===== src/rtl/alu_cmd_seq.sv =====
// rtl/alu_cmd_seq.sv - command FIFO and serialising sequencer in front of a combinational ALU
// Optional response counters (stat_done, stat_divz) are built when ALU_SEQ_STATS_EN is defined.
module alu_cmd_seq #(
   parameter int FIFO_DEPTH = 4,
   parameter int OPW        = 4,
   parameter int DW         = 8,
   parameter int RW         = 16
) (
   input  logic           clk,
   input  logic           reset,
   input  logic           cmd_valid,
   output logic           cmd_ready,
   input  logic [OPW-1:0] cmd_opcode,
   input  logic [DW-1:0]  cmd_a,
   input  logic [DW-1:0]  cmd_b,
   input  logic           cmd_use_acc,
   output logic [DW-1:0]  alu_a,
   output logic [DW-1:0]  alu_b,
   output logic [OPW-1:0] alu_opcode,
   input  logic [RW-1:0]  alu_result,
   output logic           rsp_valid,
   input  logic           rsp_ready,
   output logic [RW-1:0]  rsp_result,
   output logic           rsp_err
`ifdef ALU_SEQ_STATS_EN
   ,
   output logic [15:0]    stat_done,
   output logic [15:0]    stat_divz
`endif
);

   localparam int AW = $clog2(FIFO_DEPTH);

   localparam logic [OPW-1:0] OP_NOP = OPW'(0);
   localparam logic [OPW-1:0] OP_DIV = OPW'(4);
   localparam logic [OPW-1:0] OP_CLR = OPW'(13);

   typedef enum logic [1:0] {IDLE, DRIVE, RESP} state_t;

   state_t         state;
   logic [AW:0]    wr_ptr;
   logic [AW:0]    rd_ptr;
   logic [RW-1:0]  acc;

   logic [OPW-1:0] q_op  [FIFO_DEPTH];
   logic [DW-1:0]  q_a   [FIFO_DEPTH];
   logic [DW-1:0]  q_b   [FIFO_DEPTH];
   logic           q_acc [FIFO_DEPTH];

   logic          empty;
   logic          full;
   logic          push;
   logic [AW-1:0] rd_idx;
   logic          op_is_nop;

   // The extra MSB on each pointer separates full (MSBs differ) from empty (equal).
   assign empty     = (wr_ptr == rd_ptr);
   assign full      = (wr_ptr[AW] != rd_ptr[AW]) && (wr_ptr[AW-1:0] == rd_ptr[AW-1:0]);
   assign cmd_ready = !full;
   assign push      = cmd_valid && cmd_ready;
   assign rd_idx    = rd_ptr[AW-1:0];
   assign op_is_nop = (alu_opcode == OP_NOP) || (alu_opcode > OP_CLR);

   always_ff @(posedge clk) begin
      if (push) begin
         q_op[wr_ptr[AW-1:0]]  <= cmd_opcode;
         q_a[wr_ptr[AW-1:0]]   <= cmd_a;
         q_b[wr_ptr[AW-1:0]]   <= cmd_b;
         q_acc[wr_ptr[AW-1:0]] <= cmd_use_acc;
      end
   end

   always_ff @(posedge clk or posedge reset) begin
      if (reset) begin
         wr_ptr <= '0;
      end else if (push) begin
         wr_ptr <= wr_ptr + 1'b1;
      end
   end

   always_ff @(posedge clk or posedge reset) begin
      if (reset) begin
         state      <= IDLE;
         rd_ptr     <= '0;
         alu_a      <= '0;
         alu_b      <= '0;
         alu_opcode <= OP_NOP;
         acc        <= '0;
         rsp_valid  <= 1'b0;
         rsp_result <= '0;
         rsp_err    <= 1'b0;
`ifdef ALU_SEQ_STATS_EN
         stat_done  <= '0;
         stat_divz  <= '0;
`endif
      end else begin
         case (state)
            IDLE: begin
               if (!empty) begin
                  rd_ptr     <= rd_ptr + 1'b1;
                  alu_a      <= q_acc[rd_idx] ? acc[DW-1:0] : q_a[rd_idx];
                  alu_b      <= q_b[rd_idx];
                  alu_opcode <= q_op[rd_idx];
                  state      <= DRIVE;
               end
            end
            DRIVE: begin
               rsp_valid <= 1'b1;
               rsp_err   <= 1'b0;
               state     <= RESP;
               if (alu_opcode == OP_DIV && alu_b == '0) begin
                  rsp_result <= '1;
                  rsp_err    <= 1'b1;
               end else if (op_is_nop) begin
                  rsp_result <= acc;
               end else if (alu_opcode == OP_CLR) begin
                  rsp_result <= '0;
                  acc        <= '0;
               end else begin
                  rsp_result <= alu_result;
                  acc        <= alu_result;
               end
            end
            RESP: begin
               if (rsp_ready) begin
                  rsp_valid <= 1'b0;
                  state     <= IDLE;
`ifdef ALU_SEQ_STATS_EN
                  stat_done <= stat_done + 16'd1;
                  if (rsp_err) stat_divz <= stat_divz + 16'd1;
`endif
               end
            end
            default: state <= IDLE;
         endcase
      end
   end

endmodule

===== config.mk =====
export PLATFORM = ihp-sg13g2
export DESIGN_NAME = alu_cmd_seq
export DESIGN_NICKNAME = d
export VERILOG_FILES = /design/src/rtl/alu_cmd_seq.sv
export SDC_FILE = /design/constraint.sdc
export NUM_CORES = 1
export LEC_CHECK = 0
export BUFFER_PORTS_ARGS = -buffer_cell sg13g2_buf_2
export CORE_MARGIN = 25
export CORE_UTILIZATION = 45
export DETAILED_ROUTE_END_ITERATION = 6
export GPL_TIMING_DRIVEN = 0
export PLACE_DENSITY = 0.66
export SYNTH_ARGS = -nofsm -noshare
export SYNTH_HDL_FRONTEND = slang
export SYNTH_SLANG_ARGS = --single-unit

===== constraint.sdc =====
create_clock -name clk -period 4.8 [get_ports clk]
set_input_delay 0.96 -clock clk [delete_from_list [all_inputs] [get_ports clk]]
set_output_delay 0.96 -clock clk [all_outputs]
set_load 0.05 [all_outputs]

-- After elaboration in Yosys (flattened, before gate mapping)
Memory sizes are Yosys's and may differ from the RTL's. A register that Yosys moved wholly into a read port is not among the register bits.
Index checks and enable logic that the tools add are counted.
- register bits: 50
- input bits: 41
- logic and storage cells: 51
- memory bits (writable): 84
- memories: 4
- output and inout bits: 39
- bitwise gates (word level): 2
- eq/ne operators: 9
- muxes and demuxes: 12
- reductions and logical operators: 13
- add/subtract/negate cells: 2
- magnitude comparators: 1
- memories (name ; depth ; bits a word ; read ports ; clocked after memory_dff ; wr ports ; line ; text):
    q_a ; 4 ; 8 ; 1 ; 0 ; 1 ; 46 ; logic [DW-1:0] q_a [FIFO_DEPTH];
    q_b ; 4 ; 8 ; 1 ; 1 ; 1 ; 47 ; logic [DW-1:0] q_b [FIFO_DEPTH];
    q_op ; 4 ; 4 ; 1 ; 1 ; 1 ; 45 ; logic [OPW-1:0] q_op [FIFO_DEPTH];
    q_acc ; 4 ; 1 ; 1 ; 0 ; 1 ; 48 ; logic q_acc [FIFO_DEPTH];
- operator list (operator ; number):
    16-bit 2-to-1 mux ; 3
    8-bit zero test ; 1
    8-bit 2-to-1 mux ; 1
    2-bit AND reduction ; 4
    3-bit by 1-bit adder with 3-bit output, second input constant ; 2
    2-bit case mux with 3 select lines ; 1
    4-bit by 3-bit equality test with 1-bit output, second input constant ; 1
    4-bit equality test, second input constant ; 1
    4-bit greater-than comparator, second input constant ; 1
    4-bit zero test ; 1
    1-bit 2-to-1 mux ; 4
    2-bit 2-to-1 mux ; 2
    2-bit != test, second input constant ; 2
    3-bit equality test ; 1
    1-bit logical AND ; 3
    2-bit by 1-bit equality test with 1-bit output, second input constant ; 1
    2-bit equality test ; 1
    2-bit equality test, second input constant ; 1
    2-bit zero test ; 1
    1-bit inverter ; 2
    1-bit case mux with 2 select lines ; 1
    2-bit nonzero test ; 1
    1-bit zero test ; 1
    1-bit logical OR ; 1
    1-bit != test ; 1

-- Depth between registers and ports, before layout
Gate-level depths: netlist of run 1.
- depth in word-level cells: 6
- depth in mapped cells: 9
- gate-level depth less buffers: 6

-- Least setup slack after synthesis of run 1
Ideal clock, no wire load.
- path type: input -> register
- start point: input cmd_valid
- end point: memory q_a[3][0]
- required time: 4682 ps
- buffers on the path: 2
- slack: 3192 ps
- stages on the path: 5
- library setup time: 118 ps
- arrival: 1490 ps
- path through: nand3_1 > or2_1 > buf_8 > buf_16 > mux2_1
- word-level cells in the longest chain between the ends: 3
- RTL lines (element ; line ; text):
    start, declared ; 11 ; input logic cmd_valid,
    1-bit logical AND ; 60 ; assign push = cmd_valid && cmd_ready;
    1-bit 2-to-1 mux ; 65 ; if (push) begin
    1-bit 2-to-1 mux (implied by the code) ; 67 ; q_a[wr_ptr[AW-1:0]] <= cmd_a;
    end, declared ; 46 ;
Every way passes these cells.

-- Worst setup path after layout of run 1
- start point: register rd_ptr[0]
- end point: output cmd_ready
- word-level cells in the longest chain between the ends: 3
- RTL lines (element ; line ; text):
    start, declared ; 42 ; logic [AW:0] rd_ptr;
    start signal, assigned ; 100 ; rd_ptr <= rd_ptr + 1'b1;
    2-bit equality test ; 58 ; assign full = (wr_ptr[AW] != rd_ptr[AW]) && (wr_ptr[AW-1:0] == rd_ptr[AW-1:0]);
    1-bit logical AND ; 58 ;
    1-bit zero test ; 59 ; assign cmd_ready = !full;
    end, declared ; 12 ; output logic cmd_ready,
Every way passes these cells.

==> out/metrics.csv, run 1 <==
metric,value,unit
outcome,"finished, violations left",
failing checks,max-fanout violations,
# setup viols final,0,
leakage power,792,nW
RR Startpoint,rd_ptr[0],
Cell Pwr Density,405,mW/mm^2
IO Pins,80,
global router's overall resource usage,6.61,%
HP Class,register to register,
Clock Root Buffer,buf_8,
global-route Metal4 utilization,0.0684,%
Die ar.,0.0448,sq mm
WL final,22.0,mm
pins over their slew limit,0,
Tot Pwr,6.03,mW
Synth area leaders,"dfrbpq_1 61%, mux2_1 15%, mux4_1 6.8%",
r2r setup slk,2.87,ns
Fin Clk Skew,0.00562,ns
CTS sink cnt,146,
Via density,5.86,
Worst-Skew Late Latency,0.36,ns
Die Ht,212,um
wl on Metal2,11.6,mm
Fmax,0.472,GHz
R2R Path End,alu_b[4],
tap cell count,0,
R2R cell count,7,
cell taking the most area after synthesis,dfrbpq_1,
total vias in the final route,4279,
post-CTS setup buffer count,0,
WL Metal4,499,um
Metal3 wire len,9.89,mm
largest net degree at the start of global routing,17,
nets,759,
first-pass GRT wire length,33.3,mm
Fin. Hold Viols,0,
Setup crit end kind,output pin,
required time worst endpoint,3.84,ns
"Hold-fix buffers, CTS",0,
drt pass-1 iters,4,
max-fanout violation count,1,
RSZ-0062 raised after global routing,no,
Starting Density,46.0,%
GR Util Metal2,16.3,%
Yosys reg bits,146,
ant diodes,0,
clock buffer depth,3,
grt peak-use layer,Metal2,
synth warn,1,
critical-path cell list,"buf_16, xor2_1, or3_1, buf_8, buf_2",
Crit path max-delay family,buffers and inverters,
final antenna-violating net count,0,
Crit. Startpoint,rd_ptr[0],
Synth Instances,472,
fin crit period,2.12,ns
Hold Crit Depth,2,
clock slew at reported path FFs,0.03,ns
fillers,1269,
worst setup path class,register to output pin,
period utilization,44.1,%
Startpoint Class,register,
area delta synth->final,26.7,%
synthesized cell area,0.0118,sq mm
WP depth,5,
Crit Path Max Fanout,7,
Tightest Pin Transition,0.407,ns
GR Layer Usage Metal3,10.6,%
Crit path buffers/inverters,3,
global route overflow,0,
row cnt,42,
Core Region,0.0256,sq mm
Initial DRC Count,170,
Critical Path AT,1.16,ns
unique cell type count in the Yosys netlist,31,
area share of the largest cell type after synthesis,60.8,%
vias in the first global route,4673,
worst vdd ir,6.06,mV
fin util,58.2,%
number of buffers added on ports,79,
CTS Buf Count,49,
Max-Cap Viols,0,
Slew HR,83.8,%
residual DRC count,0,
CTS tree,done,
end of the critical path,cmd_ready,
hpwl dp,16.8,mm
die width,212,um
Worst path max stage delay,0.20,ns
# resized after CTS,0,
post-synthesis sequential area ratio,60.8,%
"Top FF cell, synth",dfrbpq_1,
Final Wtd Congestion,0.553,
Avg WL per Cell,30.2,um
H-tree depth,5,
fraction of final layout cells with drive strength greater than 1,21.4,%
CP max-delay cell,dfrbpq_1,
hold path start,acc[9],
total negative slack,0,ns
antenna violations before repair,0,
"Avg Cell Area, Syn",24.9,sq um
placed cells by master (no fill, tap or decap), types with 3 or more instances in the layout:
| master | instances |
|---|---|
| nor3_1 | 3 |
| a22oi_1 | 32 |
| buf_8 | 38 |
| nand2_1 | 29 |
| mux2_1 | 96 |
| buf_2 | 91 |
| buf_1 | 43 |
| buf_16 | 19 |
| o21ai_1 | 26 |
| nand2b_1 | 3 |
| nor2b_1 | 9 |
| or2_1 | 3 |
| buf_4 | 6 |
| tiehi | 84 |
| mux4_1 | 21 |
| a21oi_1 | 14 |
| xor2_1 | 4 |
| inv_1 | 38 |
| nor2_1 | 5 |
| xnor2_1 | 6 |
| nand3_1 | 3 |
| dfrbpq_1 | 146 |
per-layer routing:
metal | up-vias | share of wire (%)
Metal1 | 2244 | -
Metal5 | - | 0
Metal4 | 0 | 2.3
Metal3 | 62 | 45
Metal2 | 1973 | 53
worst min-delay path by stage:
| stage | slack [ns] | endpoint |
|---|---|---|
| final | 0.29 | acc[9] |
| after floorplan | 0.26 | acc[10] |
| after detailed placement | 0.28 | acc[12] |
| after global routing | 0.29 | acc[12] |
| after global placement | 0.27 | acc[10] |
| after CTS | 0.28 | acc[9] |
kinds of logic after synthesis:
group,Yosys count,synth area share [%]
simple gates,64,4.61
other cells,1,0.0616
mux,117,21.6
buf+inv,61,5.61
xor+xnor,10,1.23
compound gates,73,6.14
flops,146,60.8
final cells by class:
class                           instances  area [sq um]  share of cell area (%)
Inverter                               25           138                   0.925
Timing Repair Buffer                  112           956                    6.41
Tie cell                               84           610                    4.09
Clock buffer                           49          1500                    10.1
Buffer                                 36           523                    3.50
Clock inverter                         14          76.2                   0.511
Multi-Input combinational cell        264          3950                    26.5
Sequential cell                       146          7150                    48.0
through the flow:
| stage | setup WS [ns] | cells | cell area (sq um) | hold WS [ns] |
|---|---|---|---|---|
| floorplan | 2.54 | 555 | 12400 | 0.263 |
| CTS | 2.66 | 730 | 14900 | 0.284 |
| finish | 2.68 | 730 | 14900 | 0.288 |
| global placement | 2.13 | 634 | 13100 | 0.273 |
| global route | 2.62 | 730 | 14900 | 0.294 |
| detailed placement | 2.77 | 667 | 13300 | 0.277 |
cells in the mapped netlist (3+ instances only):
master / count
dfrbpq_1: 146
mux2_1: 96
a22oi_1: 32
nand2_1: 29
o21ai_1: 26
inv_1: 24
mux4_1: 21
a21oi_1: 14
buf_2: 12
buf_1: 10
nor2b_1: 9
buf_4: 6
xnor2_1: 6
buf_8: 5
nor2_1: 5
xor2_1: 4
buf_16: 3
nand2b_1: 3
nand3_1: 3
nor3_1: 3
or2_1: 3
report_power, final:
| group | total [mW] | switching, mW | internal [mW] |
|---|---|---|---|
| logic | 1.89 | 0.943 | 0.950 |
| clock network | 1.42 | 0.422 | 0.995 |
| registers | 2.72 | 0.221 | 2.50 |
worst register-to-register path: cells and delay by family, from the launching register on:
family	cells	stage delay [ns]
flops	1	0.21
buf+inv	5	1.12
mux	2	0.49
registers in the layout, summed over array words and instances, names as in the netlist, 3 cells and up:
signal      cells
rd_ptr          3
alu_opcode      4
q_a            32
wr_ptr          3
rsp_result     16
q_op           16
q_b            32
acc            16
q_acc           4
alu_b           8
alu_a           8
Power figures use the tool's default switching activity.
==> inputs of run 2 (changes only) <==
--- a/config.mk
+++ b/config.mk
@@ -5,12 +5,12 @@
 export SDC_FILE = /design/constraint.sdc
 export NUM_CORES = 1
 export LEC_CHECK = 0
+export ABC_AREA = 1
 export BUFFER_PORTS_ARGS = -buffer_cell sg13g2_buf_2
 export CORE_MARGIN = 25
 export CORE_UTILIZATION = 45
 export DETAILED_ROUTE_END_ITERATION = 6
 export GPL_TIMING_DRIVEN = 0
-export PLACE_DENSITY = 0.66
 export SYNTH_ARGS = -nofsm -noshare
 export SYNTH_HDL_FRONTEND = slang
 export SYNTH_SLANG_ARGS = --single-unit
==> constraint.sdc (replaced) <==
create_clock -name clk -period 1.99 [get_ports clk]
set_input_delay 0.398 -clock clk [delete_from_list [all_inputs] [get_ports clk]]
set_output_delay 0.398 -clock clk [all_outputs]
set_load 0.05 [all_outputs]
==> run 2 against run 1 <==
Against the previous run:
- the run still ends with max-fanout violations unresolved
- global-route usage increased by 1.5 points
- hold slack got worse by 0.053 ns
- clock power increased by 140%
- critical endpoint unchanged
- wire length increased by 40%
- worst setup slack got worse by 2.5 ns
- sequential share of layout area decreased by 6.5 points
- sequential power increased by 130%
- non-clock buffer count increased by 71
==> out/metrics.csv, run 2 <==
metric,value,unit
synth cell count leaders,"304 x nand2_1, 146 x dfrbpq_1, 118 x nor2_1",
Startpoint Class,register,
antenna violations before repair,0,
tap cell count,0,
Setup crit end kind,output pin,
Fmax,0.550,GHz
Starting Density,45.6,%
# setup viols final,0,
first-pass GRT wire length,47.0,mm
failing checks,max-fanout violations,
global route overflow,0,
Place WS,0.295,ns
Clock Root Buffer,buf_8,
Area after DPL,0.0157,sq mm
leakage power,917,nW
Yosys reg bits,146,
vias in the first global route,6891,
outcome,"finished, violations left",
worst setup path class,register to output pin,
Initial DRC Count,332,
wl on Metal2,16.1,mm
CTS Buf Count,49,
synth warn,1,
WL final,30.7,mm
IO Pins,80,
multi-input logic area,0.00557,sq mm
Final Wtd Congestion,0.538,
total vias in the final route,6649,
Core Region,0.0304,sq mm
post-synthesis sequential area ratio,51.7,%
max-fanout violation count,1,
final setup margin,0.171,ns
Synth area leaders,"dfrbpq_1 52%, nand2_1 16%, nand4_1 6.6%",
die width,225,um
Fin Clk Skew,0.00637,ns
unique cell type count in the Yosys netlist,26,
critical-path cell list,"buf_8, xnor2_1, nand3_1, buf_8, buf_4, buf_2, buf_2, buf_4",
sequential cell area,0.00715,sq mm
fillers,1742,
hpwl dp,24.0,mm
drt pass-1 iters,4,
cell taking the most area after synthesis,dfrbpq_1,
Metal3 wire len,14.0,mm
WL Metal4,601,um
"Avg Cell Area, Syn",15.3,sq um
CTS tree,done,
Worst path max stage delay,0.19,ns
top-count cell post-synth,nand2_1,
Worst-Skew Late Latency,0.37,ns
period utilization,91.4,%
area delta synth->final,24.8,%
Tot Pwr,15.4,mW
CTS sink cnt,146,
clock buffer depth,3,
most frequent cells in the layout,"304 x nand2_1, 146 x dfrbpq_1, 118 x nor2_1",
area share of the largest cell type after synthesis,51.7,%
CP max-delay cell,dfrbpq_1,
residual DRC count,0,
fraction of final layout cells with drive strength greater than 1,17.9,%
pins over their slew limit,0,
Slew HR,87.8,%
final antenna-violating net count,0,
synthesized cell area,0.0138,sq mm
largest net degree at the start of global routing,17,
Avg WL per Cell,25.7,um
Synth Instances,902,
Max-Cap Viols,0,
H-tree depth,5,
fin area,0.0173,sq mm
Die ar.,0.0508,sq mm
HP Class,input port to register,
"Top FF cell, synth",dfrbpq_1,
required time worst endpoint,1.59,ns
clock slew at reported path FFs,0.03,ns
Crit Path Max Fanout,8,
nets,1227,
post-CTS setup buffer count,0,
Tightest Pin Transition,0.307,ns
RSZ-0062 raised after global routing,no,
global router's overall resource usage,8.13,%
Critical Path AT,1.42,ns
row cnt,46,
ant diodes,0,
"most common cell after layout, fill and taps aside",nand2_1,
worst vdd ir,30.4,mV
Via density,5.55,
Die Ht,225,um
Fin. Hold Viols,0,
Cell Pwr Density,893,mW/mm^2
number of buffers added on ports,78,
fin crit period,1.82,ns
[run 2: cell count changes in the layout (fill, tap and decap cells not counted), sizes merged, moves of 15 or more]
| cell | previous run | this run |
|---|---|---|
| nand2 | 29 | 337 |
| nor2 | 5 | 119 |
| mux2 | 96 | 0 |
| nand4 | 1 | 84 |
| buf | 197 | 268 |
| a22oi | 32 | 4 |
| mux4 | 21 | 0 |
| nand3 | 3 | 22 |
| nand2b | 4 | 21 |
| nor2b | 9 | 24 |
| o21ai | 26 | 11 |
[run 2: critical path, delay by kind of cell (launching register included)]
family                 cells  cell delay (ns)
flip-flops                 1             0.19
AND/OR/NAND/NOR            1             0.14
buffers and inverters      6             0.62
XOR/XNOR                   1             0.09
[run 2: metrics by stage]
step	setup TNS (ns)	instances	hold slack, ns	utilization (%)
floorplan	0	985	0.263	-
global placement	-10.32	1063	0.273	49.9
detailed placement	0	1134	0.275	51.6
CTS	0	1197	0.216	56.8
global route	0	1198	0.206	56.8
finish	0	1198	0.235	56.8
[run 2: final cells by class]
cell class,instances,area share [%]
clock buffers,49,8.71
plain buffers,69,5.77
repair buffers,150,7.21
multi-input cells,666,32.3
clock inverters,14,0.441
flip-flops and latches,146,41.4
inverters,20,0.651
tie cells,84,3.53
[run 2: repair_timing]
action | in CTS | in global routing
gates resized for setup | 2 | 2
hold buffers | 0 | 0
setup endpoints to repair | 1 | 1
pin swaps | 0 | 1
[run 2: final timing paths]
path	startpoint	end	slack, ns	cells after the start
setup reg to reg	wr_ptr[1]	q_a[3][6]	0.41	11
hold / removal	cmd_a[1]	q_a[0][1]	0.24	3
min in group asynchronous	reset	rsp_result[5]	0.45	3
max in group asynchronous	reset	acc[8]	0.95	5
hold reg to reg	q_a[3][2]	q_a[3][2]	0.28	2
setup / recovery	wr_ptr[1]	cmd_ready	0.17	8
[run 2: cells by family (layout without fill, tap and decap cells)]
kind of cell           count (synthesis)  in the layout  synth area share (%)
AND/OR/NAND/NOR                      621            621                  36.9
flip-flops                           146            146                  51.7
buffers and inverters                 89            302                  8.01
AO/OA/AOI/OAI                         38             38                  2.58
XOR/XNOR                               7              7                 0.734
other                                  1             84                0.0524
[run 2: report_power, final]
part	switching (mW)	total, mW	internal (mW)
clock network	1.06	3.46	2.40
logic	3.39	5.57	2.18
registers	0.466	6.38	5.92
total	4.91	15.4	10.5
[run 2: layer usage]
layer	up-vias	GRT usage, %	share of wire, %
Metal5	-	0	0.28
Metal4	6	0	2.0
Metal3	120	13.3	45
Metal2	2978	19.9	52
Metal1	3545	-	-
